This design was run with a modified .lib file in place of the original IHP SG13G2 PDK's. Gate delays, capacitances and power were changed (see the excerpt below), so these are not the results of the original IHP SG13G2. The PDK's .lef, .gds and wire RC files are unchanged.

--- config.mk ---
export PLATFORM = ihp-sg13g2
export DESIGN_NAME = button_press_emitter
export DESIGN_NICKNAME = d
export VERILOG_FILES = /design/src/rtl/button_press_emitter.sv
export SDC_FILE = /design/constraint.sdc
export NUM_CORES = 1
export LEC_CHECK = 0
export BUFFER_PORTS_ARGS = -buffer_cell sg13g2_buf_4
export CORE_AREA = 20 20 83 86
export CTS_CLUSTER_DIAMETER = 50
export DETAILED_ROUTE_END_ITERATION = 10
export DIE_AREA = 0 0 103 106
export LIB_FILES = /design/modified/sg13g2_stdcell_typ_1p20V_25C.lib
export SYNTH_ARGS = -nofsm -noshare
export SYNTH_HDL_FRONTEND = slang
export SYNTH_SLANG_ARGS = --single-unit
--- constraint.sdc ---
create_clock -name clk -period 2.2 [get_ports clk]
set_input_delay 0.22 -clock clk [delete_from_list [all_inputs] [get_ports clk]]
set_output_delay 0.22 -clock clk [all_outputs]
set_load 0.05 [all_outputs]
--- src/rtl/button_press_emitter.sv ---
// Emits 0-3 emulated button presses (bounce, press, gap) on B when start is accepted.
// Outputs are flop-driven; start is ignored while busy and accepted again in FINISH.
module button_press_emitter #(
  parameter int PRESS_CYCLES  = 100,
  parameter int GAP_CYCLES    = 100,
  parameter int BOUNCE_CYCLES = 4
) (
  input  logic       clk,
  input  logic       reset,
  input  logic       start,
  input  logic [1:0] count,
  output logic       busy,
  output logic       done,
  output logic       B
);

  localparam int MAX_CYCLES = (PRESS_CYCLES > GAP_CYCLES) ? PRESS_CYCLES : GAP_CYCLES;
  localparam int CNT_W      = (MAX_CYCLES > 1) ? $clog2(MAX_CYCLES) : 1;

  localparam logic [CNT_W-1:0] PRESS_LAST = CNT_W'(PRESS_CYCLES - 1);
  localparam logic [CNT_W-1:0] GAP_LAST   = CNT_W'(GAP_CYCLES - 1);
  localparam logic [CNT_W-1:0] BOUNCE_END = CNT_W'(BOUNCE_CYCLES);

  typedef enum logic [1:0] {
    IDLE   = 2'd0,
    PRESS  = 2'd1,
    GAP    = 2'd2,
    FINISH = 2'd3
  } state_t;

  state_t           state, state_nxt;
  logic [CNT_W-1:0] cnt, cnt_nxt;
  logic [1:0]       remaining, remaining_nxt;
  logic             b_nxt, busy_nxt, done_nxt;

  // State register; outputs are registered copies of their next-cycle values.
  always_ff @(posedge clk) begin
    if (reset) begin
      state     <= IDLE;
      cnt       <= '0;
      remaining <= 2'd0;
      B         <= 1'b0;
      busy      <= 1'b0;
      done      <= 1'b0;
    end else begin
      state     <= state_nxt;
      cnt       <= cnt_nxt;
      remaining <= remaining_nxt;
      B         <= b_nxt;
      busy      <= busy_nxt;
      done      <= done_nxt;
    end
  end

  // Next-state and counter logic.
  always_comb begin
    state_nxt     = state;
    cnt_nxt       = cnt;
    remaining_nxt = remaining;
    case (state)
      IDLE, FINISH: begin
        if (start) begin
          remaining_nxt = count;
          cnt_nxt       = '0;
          state_nxt     = (count == 2'd0) ? FINISH : PRESS;
        end else begin
          state_nxt = IDLE;
        end
      end
      PRESS: begin
        if (cnt == PRESS_LAST) begin
          remaining_nxt = remaining - 2'd1;
          cnt_nxt       = '0;
          state_nxt     = GAP;
        end else begin
          cnt_nxt = cnt + 1'b1;
        end
      end
      GAP: begin
        if (cnt == GAP_LAST) begin
          cnt_nxt   = '0;
          state_nxt = (remaining == 2'd0) ? FINISH : PRESS;
        end else begin
          cnt_nxt = cnt + 1'b1;
        end
      end
      default: begin
        state_nxt = IDLE;
        cnt_nxt   = '0;
      end
    endcase
  end

  // Output decode from the upcoming state so the flops present it in that cycle.
  always_comb begin
    b_nxt    = 1'b0;
    busy_nxt = 1'b0;
    done_nxt = 1'b0;
    case (state_nxt)
      PRESS: begin
        busy_nxt = 1'b1;
        // Contact bounce: high on even indices within the leading bounce window.
        b_nxt    = (cnt_nxt >= BOUNCE_END) || !cnt_nxt[0];
      end
      GAP:    busy_nxt = 1'b1;
      FINISH: done_nxt = 1'b1;
      default: ;
    endcase
  end

endmodule
--- ihp-sg13g2_excerpts/config.mk ---
# Excerpt of ihp-sg13g2/config.mk
# A value set with ?= is a default, which the design's own settings replace.
export DONT_USE_CELLS += \
sg13g2_lgcp_1 \
sg13g2_sighold \
sg13g2_slgcp_1 \
sg13g2_dfrbp_2
export IO_PLACER_V ?= Metal2
export IO_PLACER_H ?= Metal3
export MIN_ROUTING_LAYER    ?= Metal2
export MAX_ROUTING_LAYER    ?= Metal5
--- ihp-sg13g2_excerpts/tech.lef ---
# Excerpt of ihp-sg13g2/lef/sg13g2_tech.lef
LAYER Metal1
  TYPE ROUTING ;
  DIRECTION HORIZONTAL ;
  PITCH 0.42 ;
  WIDTH 0.16 ;
END Metal1
LAYER Metal2
  TYPE ROUTING ;
  DIRECTION VERTICAL ;
  PITCH 0.48 ;
  WIDTH 0.20 ;
END Metal2
LAYER Metal3
  TYPE ROUTING ;
  DIRECTION HORIZONTAL ;
  PITCH 0.42 ;
  WIDTH 0.20 ;
END Metal3
LAYER Metal4
  TYPE ROUTING ;
  DIRECTION VERTICAL ;
  PITCH 0.48 ;
  WIDTH 0.20 ;
END Metal4
LAYER Metal5
  TYPE ROUTING ;
  DIRECTION HORIZONTAL ;
  PITCH 0.42 ;
  WIDTH 0.20 ;
END Metal5
# Excerpt of ihp-sg13g2/lef/sg13g2_stdcell.lef
SITE CoreSite
  CLASS CORE ;
  SIZE 0.48 BY 3.78 ;
END CoreSite
--- ihp-sg13g2_excerpts/setRC.tcl ---
# Excerpt of ihp-sg13g2/setRC.tcl
# Resistance in kohm and capacitance in pF, per um of wire. Final timing uses extracted values instead.
set_layer_rc -layer Metal2 -resistance 2.53519E-03 -capacitance 1.69121E-04
set_layer_rc -layer Metal3 -resistance 1.54329E-03 -capacitance 1.82832E-04
set_layer_rc -layer Metal4 -resistance 6.31424E-04 -capacitance 1.66454E-04
set_layer_rc -layer Metal5 -resistance 6.84051E-04 -capacitance 8.57431E-05
set_wire_rc -signal -resistance 2.07259E-03 -capacitance 1.73072E-04
set_wire_rc -clock -resistance 2.48603E-03 -capacitance 1.44812E-04
--- ihp-sg13g2_excerpts/modified/cells.lib ---
/* Modified .lib (not the original IHP SG13G2 values) */
/* An excerpt, not the whole library; the values are the modified ones that the flow read. Cells:
   for some kinds of gate, the type with the most total area after synthesis of the first run. It
   also covers part of the worst setup path after synthesis of the first run. Delay tables are given
   for some arcs of that path, cut to the rows and columns near its slews and loads. Where several
   tables fit an arc's edges, the slowest sets its delay; tables that set no delay on this path are
   left out. The other tables are samples, cut to their first index points. Everything else is left
   out. */
/* /design/modified/sg13g2_stdcell_typ_1p20V_25C.lib (modified) */
library (sg13g2_stdcell_typ_1p20V_25C) {
  delay_model : table_lookup;
  capacitive_load_unit (1,pf);
  leakage_power_unit : "1pW";
  time_unit : "1ns";
  voltage_unit : "1V";
  input_threshold_pct_fall : 50;
  input_threshold_pct_rise : 50;
  nom_voltage : 1.2;
  output_threshold_pct_fall : 50;
  output_threshold_pct_rise : 50;
  slew_lower_threshold_pct_fall : 20;
  slew_lower_threshold_pct_rise : 20;
  slew_upper_threshold_pct_fall : 80;
  slew_upper_threshold_pct_rise : 80;
  power_lut_template (POWER_7x7ds1) {
    variable_1 : input_transition_time;
    variable_2 : total_output_net_capacitance;
  }
  lu_table_template (TIMING_DELAY_7x7ds1) {
    variable_1 : input_net_transition;
    variable_2 : total_output_net_capacitance;
  }
  power_lut_template (passive_POWER_7x1ds1) {
    variable_1 : input_transition_time;
  }
  cell (sg13g2_a21oi_1) {
    area : 9.072;
    cell_leakage_power : 111.043;
    pin (Y) {
      direction : "output";
      function : "!((A1*A2)+B1)";
      timing () {
        related_pin : "A1";
        timing_sense : negative_unate;
        timing_type : combinational;
        cell_fall (TIMING_DELAY_7x7ds1) {
          index_1 ("0.0186, 0.0966");
          index_2 ("0.001, 0.0234, 0.039");
          values ( \
            "0.0335641, 0.114135, 0.168558", \
            "0.0583377, 0.149844, 0.204757" \
          );
        }
      }
    }
    pin (A1) {
      direction : "input";
      capacitance : 0.00210974;
    }
    pin (A2) {
      direction : "input";
      capacitance : 0.00213464;
    }
    pin (B1) {
      direction : "input";
      capacitance : 0.0020148;
    }
  }
  cell (sg13g2_and3_1) {
    area : 12.7008;
    cell_leakage_power : 146.662;
    pin (X) {
      direction : "output";
      function : "(A*B*C)";
      timing () {
        related_pin : "C";
        timing_sense : positive_unate;
        timing_type : combinational;
        cell_rise (TIMING_DELAY_7x7ds1) {
          index_1 ("0.0966, 0.174");
          index_2 ("0.001, 0.0234");
          values ( \
            "0.12012, 0.18929", \
            "0.139029, 0.209526" \
          );
        }
      }
    }
    pin (A) {
      direction : "input";
      capacitance : 0.00251036;
    }
    pin (B) {
      direction : "input";
      capacitance : 0.00248927;
    }
    pin (C) {
      direction : "input";
      capacitance : 0.00249726;
    }
  }
  cell (sg13g2_and4_1) {
    area : 14.5152;
    pin (X) {
      direction : "output";
      function : "(A*B*C*D)";
      timing () {
        related_pin : "D";
        timing_sense : positive_unate;
        timing_type : combinational;
        cell_fall (TIMING_DELAY_7x7ds1) {
          index_1 ("0.0186, 0.0966");
          index_2 ("0.001, 0.0234");
          values ( \
            "0.0687167, 0.123096", \
            "0.105039, 0.159866" \
          );
        }
      }
    }
    pin (A) {
      direction : "input";
      capacitance : 0.00234607;
    }
    pin (B) {
      direction : "input";
      capacitance : 0.00247083;
    }
    pin (C) {
      direction : "input";
      capacitance : 0.00246628;
    }
    pin (D) {
      direction : "input";
      capacitance : 0.00247416;
    }
  }
  cell (sg13g2_buf_1) {
    area : 7.2576;
    cell_leakage_power : 131.277;
    pin (X) {
      direction : "output";
      function : "A";
      timing () {
        related_pin : "A";
        timing_sense : positive_unate;
        timing_type : combinational;
        cell_rise (TIMING_DELAY_7x7ds1) {
          index_1 ("0.0186, 0.0966");
          index_2 ("0.001, 0.0234, 0.039");
          values ( \
            "0.0437368, 0.101477, 0.139824", \
            "0.0730174, 0.131321, 0.16973" \
          );
        }
      }
    }
    pin (A) {
      direction : "input";
      capacitance : 0.00242183;
    }
  }
  cell (sg13g2_dfrbpq_1) {
    area : 48.9888;
    cell_leakage_power : 694.302;
    pin (Q) {
      direction : "output";
      function : "IQ";
      timing () {
        related_pin : "CLK";
        timing_sense : non_unate;
        timing_type : rising_edge;
        cell_rise (TIMING_DELAY_7x7ds1) {
          index_1 ("0.0186, 0.0966");
          index_2 ("0.001, 0.0234, 0.039");
          values ( \
            "0.110982, 0.157305, 0.188059", \
            "0.137657, 0.184388, 0.215225" \
          );
        }
      }
    }
    pin (CLK) {
      direction : "input";
      capacitance : 0.00232653;
      internal_power () {
        rise_power (passive_POWER_7x1ds1) {
          index_1 ("0.0186, 0.0966, 0.174");
          values ( \
            "0.0138085, 0.0133256, 0.0133586" \
          );
        }
      }
    }
    pin (D) {
      direction : "input";
      capacitance : 0.00119248;
    }
    pin (RESET_B) {
      direction : "input";
      capacitance : 0.00427279;
    }
    ff (IQ,IQN) {
      clear : "RESET_B'";
      clocked_on : "CLK";
      next_state : "D";
    }
  }
  cell (sg13g2_inv_1) {
    area : 5.4432;
    cell_leakage_power : 74.9738;
    pin (Y) {
      direction : "output";
      function : "!(A)";
      timing () {
        related_pin : "A";
        timing_sense : negative_unate;
        timing_type : combinational;
        cell_rise (TIMING_DELAY_7x7ds1) {
          index_1 ("0.0186, 0.0966");
          index_2 ("0.001, 0.0234");
          values ( \
            "0.0232381, 0.0959335", \
            "0.0450117, 0.143938" \
          );
        }
      }
    }
    pin (A) {
      direction : "input";
      capacitance : 0.00246601;
    }
  }
  cell (sg13g2_mux2_2) {
    area : 19.9584;
    cell_leakage_power : 528.889;
    pin (X) {
      direction : "output";
      function : "(!S*A0)+(S*A1)";
      timing () {
        related_pin : "A0";
        timing_sense : positive_unate;
        timing_type : combinational;
        cell_rise (TIMING_DELAY_7x7ds1) {
          index_1 ("0.0186, 0.0966, 0.174");
          index_2 ("0.001, 0.0468, 0.078");
          values ( \
            "0.0801101, 0.149308, 0.188657", \
            "0.113643, 0.183239, 0.222523", \
            "0.138004, 0.209062, 0.248333" \
          );
        }
      }
    }
    pin (A0) {
      direction : "input";
      capacitance : 0.00260576;
    }
    pin (A1) {
      direction : "input";
      capacitance : 0.00270275;
    }
    pin (S) {
      direction : "input";
      capacitance : 0.00473965;
    }
  }
  cell (sg13g2_nand2_1) {
    area : 7.2576;
    cell_leakage_power : 85.3079;
    pin (Y) {
      direction : "output";
      function : "!(A*B)";
      timing () {
        related_pin : "A";
        timing_sense : negative_unate;
        timing_type : combinational;
        cell_rise (TIMING_DELAY_7x7ds1) {
          index_1 ("0.0186, 0.0966, 0.174");
          index_2 ("0.001, 0.0234, 0.039");
          values ( \
            "0.0222636, 0.0851231, 0.127494", \
            "0.0428315, 0.126923, 0.170805", \
            "0.0530957, 0.160042, 0.209165" \
          );
        }
      }
      internal_power () {
        related_pin : "B";
        rise_power (POWER_7x7ds1) {
          index_1 ("0.0186, 0.0966, 0.174");
          index_2 ("0.001, 0.0234");
          values ( \
            "0.00180306, 0.00193944", \
            "0.00166205, 0.00181361", \
            "0.00176959, 0.00175661" \
          );
        }
      }
    }
    pin (A) {
      direction : "input";
      capacitance : 0.00216445;
    }
    pin (B) {
      direction : "input";
      capacitance : 0.00223359;
    }
  }
  cell (sg13g2_nor2_1) {
    area : 7.2576;
    cell_leakage_power : 142.628;
    pin (Y) {
      direction : "output";
      function : "!(A+B)";
      timing () {
        related_pin : "A";
        timing_sense : negative_unate;
        timing_type : combinational;
        cell_rise (TIMING_DELAY_7x7ds1) {
          index_1 ("0.0186, 0.0966");
          index_2 ("0.001, 0.0234, 0.039");
          values ( \
            "0.0377531, 0.155625, 0.236426", \
            "0.0590495, 0.183636, 0.264709" \
          );
        }
      }
      internal_power () {
        related_pin : "B";
        rise_power (POWER_7x7ds1) {
          index_1 ("0.0186, 0.0966, 0.174");
          index_2 ("0.001, 0.0234, 0.039");
          values ( \
            "0.00302731, 0.00359354, 0.00359694", \
            "0.00291426, 0.00325026, 0.0032984", \
            "0.00312309, 0.00322028, 0.00324609" \
          );
        }
      }
    }
    pin (A) {
      direction : "input";
      capacitance : 0.00273661;
    }
    pin (B) {
      direction : "input";
      capacitance : 0.00262715;
    }
  }
  cell (sg13g2_o21ai_1) {
    area : 9.072;
    cell_leakage_power : 140.57;
    pin (Y) {
      direction : "output";
      function : "!((A1+A2)*B1)";
      timing () {
        related_pin : "A1";
        timing_sense : negative_unate;
        timing_type : combinational;
        cell_rise (TIMING_DELAY_7x7ds1) {
          index_1 ("0.0186, 0.0966");
          index_2 ("0.001, 0.0234");
          values ( \
            "0.0782046, 0.261644", \
            "0.111558, 0.299557" \
          );
        }
      }
    }
    pin (A1) {
      direction : "input";
      capacitance : 0.00323669;
    }
    pin (A2) {
      direction : "input";
      capacitance : 0.00320698;
    }
    pin (B1) {
      direction : "input";
      capacitance : 0.00308124;
    }
  }
  cell (sg13g2_or4_1) {
    area : 14.5152;
    cell_leakage_power : 174.994;
    pin (X) {
      direction : "output";
      function : "(A+B+C+D)";
      timing () {
        related_pin : "A";
        timing_sense : positive_unate;
        timing_type : combinational;
        cell_fall (TIMING_DELAY_7x7ds1) {
          index_1 ("0.0186, 0.0966");
          index_2 ("0.001, 0.0234, 0.039");
          values ( \
            "0.163966, 0.240497, 0.276632", \
            "0.187009, 0.263521, 0.300289" \
          );
        }
      }
    }
    pin (A) {
      direction : "input";
      capacitance : 0.00238082;
    }
    pin (B) {
      direction : "input";
      capacitance : 0.00229738;
    }
    pin (C) {
      direction : "input";
      capacitance : 0.00226724;
    }
    pin (D) {
      direction : "input";
      capacitance : 0.00219171;
    }
  }
  cell (sg13g2_tiehi) {
    area : 7.2576;
    cell_leakage_power : 92.3251;
    pin (L_HI) {
      direction : "output";
      function : "1";
    }
  }
  cell (sg13g2_xor2_1) {
    area : 14.5152;
    cell_leakage_power : 328.974;
    pin (X) {
      direction : "output";
      function : "(A^B)";
      timing () {
        related_pin : "A";
        timing_sense : positive_unate;
        timing_type : combinational;
        when : "!B";
        cell_rise (TIMING_DELAY_7x7ds1) {
          index_1 ("0.0186, 0.0966");
          index_2 ("0.001, 0.0234");
          values ( \
            "0.0610601, 0.174794", \
            "0.0923967, 0.205555" \
          );
        }
      }
    }
    pin (A) {
      direction : "input";
      capacitance : 0.00442386;
    }
    pin (B) {
      direction : "input";
      capacitance : 0.00395442;
    }
  }
}
# results with the modified .lib
# After elaboration in Yosys (flattened, before gate mapping)
# Index checks and enable logic that the tools add are counted.
[classes]
mux = 14
n_lt_le_gt_ge = 1
eq_ne = 9
n_bitwise = 1
reduce_logical = 11
n_addsub = 2
[ops]
columns = ["cell", "n"]
rows = [
  ["$mux W2", 7],
  ["$mux W7", 2],
  ["$pmux W7 S2", 1],
  ["$eq A2 B2 Y1 const B", 4],
  ["$reduce_or A2 Y1", 4],
  ["$add A7 B1 Y7 const B", 1],
  ["$eq A7 B7 Y1 const B", 1],
  ["$ge A7 B3 Y1 const B", 1],
  ["$logic_not A2 Y1", 3],
  ["$pmux W2 S3", 1],
  ["$eq A2 B1 Y1 const B", 2],
  ["$ne A2 B2 Y1 const B", 2],
  ["$pmux W2 S2", 1],
  ["$reduce_and A3 Y1", 1],
  ["$mux W1", 2],
  ["$reduce_bool A2 Y1", 1],
  ["$sub A2 B1 Y2 const B", 1],
  ["$logic_not A1 Y1", 1],
  ["$logic_or A1 B1 Y1", 1],
  ["$not A1 Y1", 1],
]
[totals]
input_bits = 5
ff_bits = 14
word_cells = 44

# Longest topological paths before layout
# Gate-level depths: netlist of the first run.
[logic_depth]
depth_word = 7
mapped_depth = 5

# Worst setup path before layout of the first run
# No wires, ideal clock.
[synth_path]
path_kind = "reg-to-reg"
startpoint = "register state[0]"
endpoint = "register B"
path_stages_with_launch = 6
t_arrival_ns = 0.782
n_path_buf = 0
slack_ns = 1.335
t_required_ns = 2.117
synth_period_minus_slack_ns = 0.865
path_cell_list = "dfrbpq_1 -> xor2_1 -> and3_1 -> a21oi_1 -> or4_1 -> and4_1"
[synth_between]
elab_chain_len = 6
[synth_rtl]
columns = ["item", "line", "text"]
rows = [
  ["start, declared", "31", "state_t state, state_nxt;"],
  ["start signal, assigned", "46", "state <= state_nxt;"],
  ["parallel branches: the longest is 6 deep, another holds $ge A7 B3 Y1", "-", ""],
  ["end signal, assigned", "49", "B <= b_nxt;"],
  ["end, declared", "14", "output logic B"],
]
# Parallel ways; which one is timed is not known.
# A chain may end at the register's enable or synchronous reset.

# Worst setup path in the final report of the first run
# Same ends and word-level chain as after synthesis.

# Cells and area after synthesis of the first run, for the excerpt's cell types
[synth_cell_usage]
columns = ["lib_cell", "n", "area_um2"]
rows = [
  ["dfrbpq_1", 14, 685.8],
  ["nor2_1", 11, 79.8],
  ["nand2_1", 10, 72.6],
  ["o21ai_1", 8, 72.6],
  ["a21oi_1", 5, 45.4],
  ["mux2_2", 2, 39.9],
  ["and3_1", 3, 38.1],
  ["inv_1", 6, 32.7],
  ["or4_1", 2, 29.0],
  ["xor2_1", 2, 29.0],
  ["and4_1", 1, 14.5],
  ["buf_1", 1, 7.3],
  ["tiehi", 1, 7.3],
  ["other types (16)", 28, 313.9],
  ["all cells", 94, 1467.8],
]

# Worst setup path after synthesis of the first run, arc by arc
# No wires, ideal clock.
[synth_launch]
path_kind = "reg-to-reg"
launch_clock_arrival_ns = 0.0000
[synth_path_arcs]
columns = ["lib_cell", "arc", "edges", "in_slew_ns", "fanout", "load_pF", "arc_delay_ns", "t_out_ns"]
rows = [
  ["dfrbpq_1", "CLK to Q", "rise to rise", 0.0000, 6, 0.0177, 0.1390, 0.1390],
  ["xor2_1", "A to X", "rise to rise", 0.0576, 7, 0.0191, 0.1685, 0.3075],
  ["and3_1", "C to X", "rise to rise", 0.1572, 4, 0.0091, 0.1602, 0.4678],
  ["a21oi_1", "A1 to Y", "rise to fall", 0.0515, 2, 0.0051, 0.0597, 0.5275],
  ["or4_1", "A to X", "fall to fall", 0.0470, 1, 0.0024, 0.1772, 0.7047],
  ["and4_1", "D to X", "fall to fall", 0.0354, 1, 0.0012, 0.0770, 0.7818],
]
[synth_capture]
t_arrival_ns = 0.7818
t_required_ns = 2.1169
slack_ns = 1.3352

# results with the modified .lib
==> results of run 1 <==
-- placed cells by master (no fill, tap or decap) --
master / count
dfrbpq_1: 14
nand2_1: 10
xor2_1: 2
nor4_1: 1
mux2_2: 2
a21oi_1: 5
nor3_1: 3
or3_2: 1
and3_1: 3
nor2b_1: 2
xnor2_1: 1
or2_1: 1
mux2_1: 1
nor3_2: 1
nand2b_1: 2
o21ai_1: 8
nor2_1: 11
a221oi_1: 3
tiehi: 14
and4_1: 1
buf_2: 3
or4_1: 2
nand4_1: 1
buf_4: 7
nand3_1: 6
buf_1: 1
a22oi_1: 1
and2_1: 1
nand3b_1: 1
inv_1: 6
a21o_1: 2
-- power groups by stage --
stage | Sequential [W] | Clock [W] | Combinational (W)
final | 0.000455 | 0.0000899 | 0.0000708
after global routing | 0.000455 | 0.000101 | 0.0000773
after CTS | 0.000455 | 0.0000939 | 0.0000707
after detailed placement | 0.000463 | 0 | 0.0000702
after global placement | 0.000463 | 0 | 0.0000711
after floorplan | 0.000469 | 0 | 0.0000388
-- routing by layer --
metal   routed length [um]  global-route usage, %
Metal3                 969                   4.94
Metal4                  70                      0
Metal2                1160                   7.95
Metal5                   0                      0
-- worst max-delay path by stage --
stage / startpoint / to / slack, ns / depth (start not counted)
floorplan: state[0] / B / 1.34 / 5
global placement: state[0] / B / 1.19 / 5
detailed placement: state[0] / B / 1.18 / 5
CTS: state[0] / B / 1.17 / 5
global route: state[0] / B / 1.07 / 5
finish: state[0] / B / 1.16 / 5
-- critical path: cells and delay by family, from the launching register on --
kind	cells	cell delay (ns)
flip-flops	1	0.17
AND/OR/NAND/NOR	4	0.55
XOR/XNOR	1	0.24
-- flip-flops by register name, summed over array words and instances (netlist names) --
signal     cells
cnt            7
remaining      2
state          2
B              1
busy           1
done           1
-- kinds of logic (layout without fill, tap and decap cells) --
family          after synthesis  in the layout  share of synthesized area [%]
flops                        14             14                           46.7
mux                           3              3                           3.96
other cells                   1             14                          0.494
buf+inv                       7             17                           2.72
xor+xnor                      3              3                           2.97
simple gates                 47             47                           29.7
compound gates               19             19                           13.5
-- cell type report --
| cell class | count | area (um2) | share of cell area [%] |
|---|---|---|---|
| inverter | 6 | 32.7 | 1.93 |
| timing repair buffer | 8 | 109 | 6.44 |
| tie | 14 | 102 | 6.01 |
| sequential | 14 | 686 | 40.6 |
| clock buffer | 3 | 27.2 | 1.61 |
| multi-input combinational | 72 | 735 | 43.5 |
-- synthesized netlist by cell type, drive strengths merged (2+ instances only) --
cell    count  share of area [%]
a21o        2                1.7
a21oi       5                3.1
a221oi      3                3.0
and3        3                2.6
dfrbpq     14                 47
inv         6                2.2
mux2        3                4.0
nand2      10                4.9
nand2b      2                1.2
nand3       6                3.7
nor2       11                5.4
nor2b       2                1.2
nor3        4                3.0
o21ai       8                4.9
or4         2                2.0
xor2        2                2.0
-- stage by stage --
step                      util, %  setup slack, ns
after floorplan                 -             1.34
after global placement       44.1             1.19
after detailed placement     44.1             1.18
after CTS                    44.8             1.17
after global routing         44.8             1.07
final                        44.8             1.16
==> metrics.md, run 1 <==
| Metric | Value |
|---|---|
| DRT iter0 DRCs | 65 |
| Final min period | 1.04 ns |
| IO Count | 8 |
| WP data arrival | 1.10 ns |
| Worst Hold Launch | reset |
| CTS buffer count | 3 |
| Slowest CP cell | xor2_1 |
| Number of gates resized after CTS | 0 |
| Hold Crit Endpoint | remaining[1] |
| Total negative setup slack | 0 ns |
| Register bit total from synthesis | 14 |
| DP Cell Count | 114 |
| HPWL Detailed | around 1800 um |
| Syn. warnings | 1 |
| GRT Overall Usage | under 10% |
| Final routed DRC violation total | 0 |
| Slew HR | about 90% |
| FF-to-FF path depth | 5 |
| Core box area | 3770 um2 |
| Die width | 103 um |
| Post-DR vias/cell | between 5 and 6 |
| IO buf count | 7 |
| Max Clk Rate | 0.964 GHz |
| Overflow after GRT | 0 |
| Max H-tree Level | 1 |
| Synth Cell Area | 1470 um2 |
| Cell variety after synth | 29 |
| Worst-path cell chain | xor2_1 -> nand3_1 -> nor3_1 -> or4_1 -> and4_1 |
| Clock-pin slew on the worst setup and hold paths | 0.06 ns |
| Via count | 688 |
| Largest net degree at the start of global routing | 9 |
| Max-fanout violation count | 0 |
| CP peak stage delay | 0.24 ns |
| Sw Ratio | 14.3% |
| CTS max path bufs | 2 |
| Clk_skew | 0.000381 ns |
| Leak Pwr | 211 nW |
| Worst hold path class | input pin to flip-flop |
| Design Power | between 0.0006 and 0.0007 W |
| Layout area overhead | 15.2% |
| Crit-path max FO | 7 |
| Required @ worst endpoint | 2.27 ns |
| Worst flop-to-flop path endpoint | B |
| Ys flop type | dfrbpq_1 |
| Die ar. | 10900 um2 |
| Final Wtd Congestion | between 0.4 and 0.5 |
| Comb power frac | 11.5% |
| Internal | 0.000528 W |
| Post-route cell area | 1690 um2 |
| Type of origin of the critical path | flip-flop |
| Final setup vio count | 0 |
| Final Cycle Share | 47.2% |
| Placement Cell Area | 1660 um2 |
| Sequential fraction of the synthesis area | 46.7% |
| CTS tree | done |
| Layout cell share with drive strength beyond 1 | 12.0% |
| Worst hold slack | 0.183 ns |
| Net count, final | between 100 and 150 |
| Post-Layout Cell Count | 117 |
| Initial antenna violation count | 0 |
| VDD IR max | between 0.002 and 0.0025 V |
| Power per Cell Area | 364 nW/um2 |
| CP Capture Type | flip-flop |
| Net Switching | 0.0000881 W |
| Max-capacitance violation count | 0 |
| Site Rows | 16 |
| Post-CTS Setup Bufs | 0 |
| Clock Sinks | 14 |
| R2R setup slack | 1.16 ns |
| Avg WL per Cell | approximately 19 um |
| Mapped Cells | 94 |
| Fin. max-slew vios | 0 |
| Drt total wl | about 2200 um |
| Fill cell count | 234 |
| Status | finished, final reports clean |
| ANT nets after route | 0 |
| Clock network fraction of total power | roughly 15% |
| First-pass GRT wire length | about 3800 um |
| Worst r2r src | state[0] |
| CTS Hold Bufs | 0 |
| Avg Synthesized Cell Area | approximately 16 um2 |
| Tap cell count | 0 |
| Clock Latency Late Sink | roughly 0.15 ns |
| Worst-Margin Slew | 0.242 ns |
| WS Path Type | flip-flop to flip-flop |
| DR pass1 iterations | 4 |
| Number of global-route vias before repair | roughly 690 |
| Die Y | 106 um |
| RSZ-0062 raised after global routing | no |
| Antenna diodes | 0 |
| Hold depth | 2 |
| CTS root buf | buf_2 |
| Sequential Power Share | 73.9% |
| Fin. Hold Viols | 0 |
| Starting density of the core | 38.9% |
(Power assumes the default switching activity.)
==> run 2, diff against run 1 <==
==> constraint.sdc (replaced) <==
create_clock -name clk -period 0.9 [get_ports clk]
set_input_delay 0.09 -clock clk [delete_from_list [all_inputs] [get_ports clk]]
set_output_delay 0.09 -clock clk [all_outputs]
set_load 0.05 [all_outputs]
# results with the modified .lib
==> metrics.md, run 2 (same netlist as run 1, synthesis figures left out) <==
| Metric | Value |
|---|---|
| Worst Hold Launch | reset (unchanged) |
| Hold depth | 2 (unchanged) |
| VDD IR max | 0.00625 V (was 0.00215 V) |
| Clock-pin slew on the worst setup and hold paths | 0.07 ns (was 0.06 ns) |
| Avg WL per Cell | 20.9 um (was 18.8 um) |
| Number of global-route vias before repair | 785 (was 686) |
| Max H-tree Level | 1 (unchanged) |
| Worst-path cell chain | nand3_1 -> buf_1 -> a221oi_1 -> o21ai_1 -> or4_1 -> and4_1 (was xor2_1 -> nand3_1 -> nor3_1 -> or4_1 -> and4_1) |
| CTS Hold Bufs | 0 (unchanged) |
| WP data arrival | 0.99 ns (was 1.10 ns) |
| DR pass1 iterations | 4 (unchanged) |
| RSZ-0062 raised after global routing | yes (was no) |
| Most common cell after layout, fill and taps aside | buf_1 |
| Die Y | 106 um (unchanged) |
| Leak Pwr | 182 nW (was 211 nW) |
| Required @ worst endpoint | 0.97 ns (was 2.27 ns) |
| Layout cell share with drive strength beyond 1 | 26.0% (was 12.0%) |
| Largest register by flop count | cnt (unchanged) |
| Max reg flops | 7 (unchanged) |
| Final setup vio count | 2 (was 0) |
| Hold Crit Endpoint | busy (was remaining[1]) |
| Max-fanout violation count | 0 (unchanged) |
| Final Wtd Congestion | 0.459 (was 0.460) |
| Final Cycle Share | 102% (was 47.2%) |
| DRT iter0 DRCs | 88 (was 65) |
| Worst r2r src | cnt[3] (was state[0]) |
| ANT nets after route | 0 (unchanged) |
| Fin. Hold Viols | 0 (unchanged) |
| Worst-Margin Slew | 0.208 ns (was 0.242 ns) |
| CTS max path bufs | 2 (unchanged) |
| Starting density of the core | 38.9% (unchanged) |
| Final min period | 0.920 ns (was 1.04 ns) |
| Slowest CP cell | or4_1 (was xor2_1) |
| CTS root buf | buf_2 (unchanged) |
| Fill cell count | 223 (was 234) |
| Register area | 697 um2 (was 686 um2) |
| Antenna diodes | 0 (unchanged) |
| CP peak stage delay | 0.16 ns (was 0.24 ns) |
| Top Registers | cnt (7), remaining (2), state (2) (unchanged) |
| Max Clk Rate | 1.09 GHz (was 0.964 GHz) |
| Fin. max-slew vios | 0 (unchanged) |
| Largest net degree at the start of global routing | 9 (unchanged) |
| IO Count | 8 (unchanged) |
| Site Rows | 16 (unchanged) |
| Type of origin of the critical path | flip-flop (unchanged) |
| Die ar. | 10900 um2 (unchanged) |
| Slew HR | 91.7% (was 90.4%) |
| Worst hold path class | input pin to flip-flop (unchanged) |
| Crit-path max FO | 5 (was 7) |
| CTS tree | done (unchanged) |
| Worst hold slack | 0.0605 ns (was 0.183 ns) |
| CP Capture Type | flip-flop (unchanged) |
| Net count, final | 153 (was 124) |
| Tap cell count | 0 (unchanged) |
| Clock Sinks | 14 (unchanged) |
| Multi-input gate area | 784 um2 (was 735 um2) |
| Setup crit start | cnt[3] (was state[0]) |
| Clk_skew | 0.00401 ns (was 0.000381 ns) |
| Overflow after GRT | 0 (unchanged) |
| Total negative setup slack | -0.0274 ns (was 0 ns) |
| Die width | 103 um (unchanged) |
| Core box area | 3770 um2 (unchanged) |
| Final routed DRC violation total | 0 (unchanged) |
| Layout area overhead | 36.6% (was 15.2%) |
| Failing checks | setup timing |
| Power per Cell Area | 789 nW/um2 (was 364 nW/um2) |
| Worst flop-to-flop path endpoint | B (unchanged) |
| CTS buffer count | 3 (unchanged) |
| Via count | 849 (was 688) |
| R2R setup slack | -0.02 ns (was 1.16 ns) |
| Max-capacitance violation count | 0 (unchanged) |
| Drt total wl | 3050 um (was 2200 um) |
| First-pass GRT wire length | 4630 um (was 3790 um) |
| FF-to-FF path depth | 6 (was 5) |
| Initial antenna violation count | 0 (unchanged) |
| Design Power | 0.00158 W (was 0.000616 W) |
| Final worst setup slack | -0.0200 ns (was 1.16 ns) |
| Commonest cells after routing, fill and taps aside | buf_1 (22), tiehi (14), buf_2 (9) (was dfrbpq_1 (14), tiehi (14), nor2_1 (11), nand2_1 (10), o21ai_1 (8)) |
| GRT Overall Usage | 3.81% (was 3.11%) |
| IO buf count | 7 (unchanged) |
| Status | finished with violations (was finished, final reports clean) |
| HPWL Detailed | 2140 um (was 1790 um) |
| WS Path Type | flip-flop to flip-flop (unchanged) |
| Clock Latency Late Sink | 0.15 ns (about the same) |
| Post-DR vias/cell | 5.82 (was 5.88) |
[run 2: what timing repair did]
item | in CTS | in global routing
pin swaps | 7 | 16
gates resized for setup | 4 | 22
endpoints found under the setup margin | 3 | 11
setup buffers | 8 | 7
[run 2: layout make-up]
cell class,count,share of cell area (%)
multi-input cells,72,39.1
repair buffers,37,18.1
flip-flops and latches,14,34.8
inverters,6,1.63
clock buffers,3,1.36
tie cells,14,5.07
[run 2: critical path, delay by kind of cell (launching register included)]
kind	cells	cell delay [ns]
and+or+nand+nor	3	0.36
DFF	1	0.15
AOI/OAI and AO/OA	2	0.24
buffers and inverters	1	0.09
[run 2: worst max path at each step]
| stage | to | slack [ns] |
|---|---|---|
| CTS | B | 0.002 |
| floorplan | B | 0.04 |
| global placement | B | -0.005 |
| detailed placement | B | -0.01 |
| global route | B | -0.07 |
| finish | B | -0.02 |
[run 2: report_power, final]
group / total [W] / switching [W] / internal, W
Combinational: 0.000248 / 0.000112 / 0.000136
Sequential: 0.00111 / 0.0000120 / 0.00110
Clock: 0.000221 / 0.000113 / 0.000108
Total: 0.00158 / 0.000237 / 0.00134
[run 2: metrics by stage]
stage	area [um2]	std cells	setup slack [ns]	util, %
after floorplan	1560	107	0.0352	-
after global placement	1770	129	-0.00497	47.0
after detailed placement	1770	129	-0.0116	47.0
after CTS	1870	140	0.00208	49.4
after global routing	2000	146	-0.0672	53.1
final	2000	146	-0.0200	53.1
[run 2: layer usage]
layer / share of wire (%) / track usage (%) / routed length, um / vias up
Metal5: 0 / 0 / 0 / -
Metal4: 7.6 / 0.184 / 233 / 0
Metal3: 37 / 5.17 / 1140 / 40
Metal2: 55 / 10.8 / 1670 / 374
Metal1: - / - / - / 435
==> run 3, diff against run 2 <==
--- a/config.mk
+++ b/config.mk
@@ -6,11 +6,12 @@
 export NUM_CORES = 1
 export LEC_CHECK = 0
 export BUFFER_PORTS_ARGS = -buffer_cell sg13g2_buf_4
-export CORE_AREA = 20 20 83 86
+export CORE_MARGIN = 20
+export CORE_UTILIZATION = 34
 export CTS_CLUSTER_DIAMETER = 50
 export DETAILED_ROUTE_END_ITERATION = 10
-export DIE_AREA = 0 0 103 106
 export LIB_FILES = /design/modified/sg13g2_stdcell_typ_1p20V_25C.lib
+export SETUP_SLACK_MARGIN = 0.4
 export SYNTH_ARGS = -nofsm -noshare
 export SYNTH_HDL_FRONTEND = slang
 export SYNTH_SLANG_ARGS = --single-unit
# results with the modified .lib
==> metrics.md, run 3 (same netlist as run 1, synthesis figures left out) <==
| Metric | Value |
|---|---|
| Layout area overhead | 41.4% (was 36.6%) |
| Clock Latency Late Sink | 0.15 ns (about the same) |
| RSZ-0062 raised after global routing | yes (unchanged) |
| CP Capture Type | flip-flop (unchanged) |
| CTS max path bufs | 2 (unchanged) |
| GRT Overall Usage | 3.93% (was 3.81%) |
| Final Wtd Congestion | 0.453 (was 0.459) |
| Core box area | 3950 um2 (was 3770 um2) |
| Max-capacitance violation count | 0 (unchanged) |
| First-pass GRT wire length | 4770 um (was 4630 um) |
| Largest register by flop count | cnt (unchanged) |
| Die width | 106 um (was 103 um) |
| Max Clk Rate | 1.09 GHz (about the same) |
| DRT iter0 DRCs | 123 (was 88) |
| Post-DR vias/cell | 5.60 (was 5.82) |
| Largest net degree at the start of global routing | 9 (unchanged) |
| Util after Layout | 52.6% (was 53.1%) |
| Hold Crit Endpoint | remaining[1] (was busy) |
| Final routed DRC violation total | 0 (unchanged) |
| Avg WL per Cell | 21.0 um (was 20.9 um) |
| Post-route cell area | 2080 um2 (was 2000 um2) |
| Most common cell after layout, fill and taps aside | buf_1 (unchanged) |
| Worst hold path class | input pin to flip-flop (unchanged) |
| Slew HR | 93.2% (was 91.7%) |
| Total negative setup slack | -0.0201 ns (was -0.0274 ns) |
| Worst-Margin Slew | 0.170 ns (was 0.208 ns) |
| Hold depth | 2 (unchanged) |
| IO buf count | 7 (unchanged) |
| VDD IR max | 0.00852 V (was 0.00625 V) |
| Final min period | 0.920 ns (about the same) |
| Type of origin of the critical path | flip-flop (unchanged) |
| Clock-pin slew on the worst setup and hold paths | 0.07 ns (about the same) |
| Status | finished with violations (unchanged) |
| Power per Cell Area | 797 nW/um2 (was 789 nW/um2) |
| Overflow after GRT | 0 (unchanged) |
| Starting density of the core | 37.2% (was 38.9%) |
| WS Path Type | flip-flop to flip-flop (unchanged) |
| Required @ worst endpoint | 0.98 ns (was 0.97 ns) |
| Clock Sinks | 14 (unchanged) |
| Fin. max-slew vios | 0 (unchanged) |
| WP data arrival | 1.00 ns (was 0.99 ns) |
| Layout cell share with drive strength beyond 1 | 36.5% (was 26.0%) |
| Clk_skew | 0.00715 ns (was 0.00401 ns) |
| Fin. Hold Viols | 0 (unchanged) |
| Worst Hold Launch | reset (unchanged) |
| Tap cell count | 0 (unchanged) |
| Site Rows | 16 (unchanged) |
| Design Power | 0.00165 W (was 0.00158 W) |
| Failing checks | setup timing (unchanged) |
| Drt total wl | 3110 um (was 3050 um) |
| Initial antenna violation count | 0 (unchanged) |
| CTS tree | done (unchanged) |
| Worst hold slack | 0.0599 ns (was 0.0605 ns) |
| Worst flop-to-flop path endpoint | B (unchanged) |
| FF-to-FF path depth | 5 (was 6) |
| CTS root buf | buf_2 (unchanged) |
| Die ar. | 11200 um2 (was 10900 um2) |
| Leak Pwr | 200 nW (was 182 nW) |
| CTS buffer count | 3 (unchanged) |
| Commonest cells after routing, fill and taps aside | buf_1 (22), tiehi (14), buf_2 (12), dfrbpq_2 (11), nor2_2 (9) (was buf_1 (22), tiehi (14), buf_2 (9)) |
| Max-fanout violation count | 0 (unchanged) |
| Placement Cell Area | 1740 um2 (was 1770 um2) |
| Number of global-route vias before repair | 849 (was 785) |
| IO Count | 8 (unchanged) |
| R2R setup slack | -0.02 ns (about the same) |
| Final Cycle Share | 102% (about the same) |
| DR pass1 iterations | 4 (unchanged) |
| Die Y | 106 um (about the same) |
| ANT nets after route | 0 (unchanged) |
| CTS Hold Bufs | 0 (unchanged) |
| Crit-path max FO | 5 (unchanged) |
| Max H-tree Level | 1 (unchanged) |
| Top Registers | cnt (7), remaining (2), state (2) (unchanged) |
| Antenna diodes | 0 (unchanged) |
| Net count, final | 154 (was 153) |
| HPWL Detailed | 2010 um (was 2140 um) |
| Via count | 829 (was 849) |
| Max reg flops | 7 (unchanged) |
| Final setup vio count | 1 (was 2) |
| Final worst setup slack | -0.0201 ns (was -0.0200 ns) |
| Worst r2r src | state[1] (was cnt[3]) |
| Fill cell count | 217 (was 223) |
-- run 3: worst max-delay path, stage by stage, from the launching register on --
cell	delay, ns
dfrbpq_2	0.16
xor2_1	0.17
nand3_1	0.17
nor3_2	0.13
or4_1	0.11
and4_1	0.11
-- run 3: layer usage --
layer	global-route usage (%)	share of wire, %	routed length (um)
Metal2	9.84	56	1750
Metal3	6.02	39	1210
Metal4	0.399	4.5	139
Metal5	0	0	0
-- run 3: power breakdown --
group / internal (W) / switching (W)
clock network: 0.000128 / 0.000116
logic: 0.000169 / 0.000118
registers: 0.00111 / 0.0000167
-- run 3: final cells by class --
type                    instances  area [um2]  share of cell area, %
repair buffers                 38         386                   18.6
flip-flops and latches         14         706                   34.0
inverters                       6        34.5                   1.66
multi-input cells              72         813                   39.2
tie cells                      14         102                   4.90
clock buffers                   4        34.5                   1.66
-- run 3: timing repair --
item                                    4_1_cts  5_1_grt
pin swaps                                    10       15
endpoints found under the setup margin       16       17
setup buffers                                16        8
gates resized for setup                      10       23
-- run 3: worst max-delay path by stage --
stage          startpoint           end  slack [ns]
6_report         state[1]             B       -0.02
5_1_grt          state[1]             B       -0.09
4_1_cts          state[0]             B        0.02
3_5_place_dp       cnt[3]             B      -0.003
3_3_place_gp       cnt[3]             B        0.03
2_1_floorplan      cnt[4]  remaining[0]        0.07
-- run 3: metrics by stage --
step,worst slack (ns),instances
3_3_place_gp,0.0274,120
3_5_place_dp,-0.00273,120
4_1_cts,0.0170,140
2_1_floorplan,0.0726,107
6_report,-0.0201,148
5_1_grt,-0.0860,148
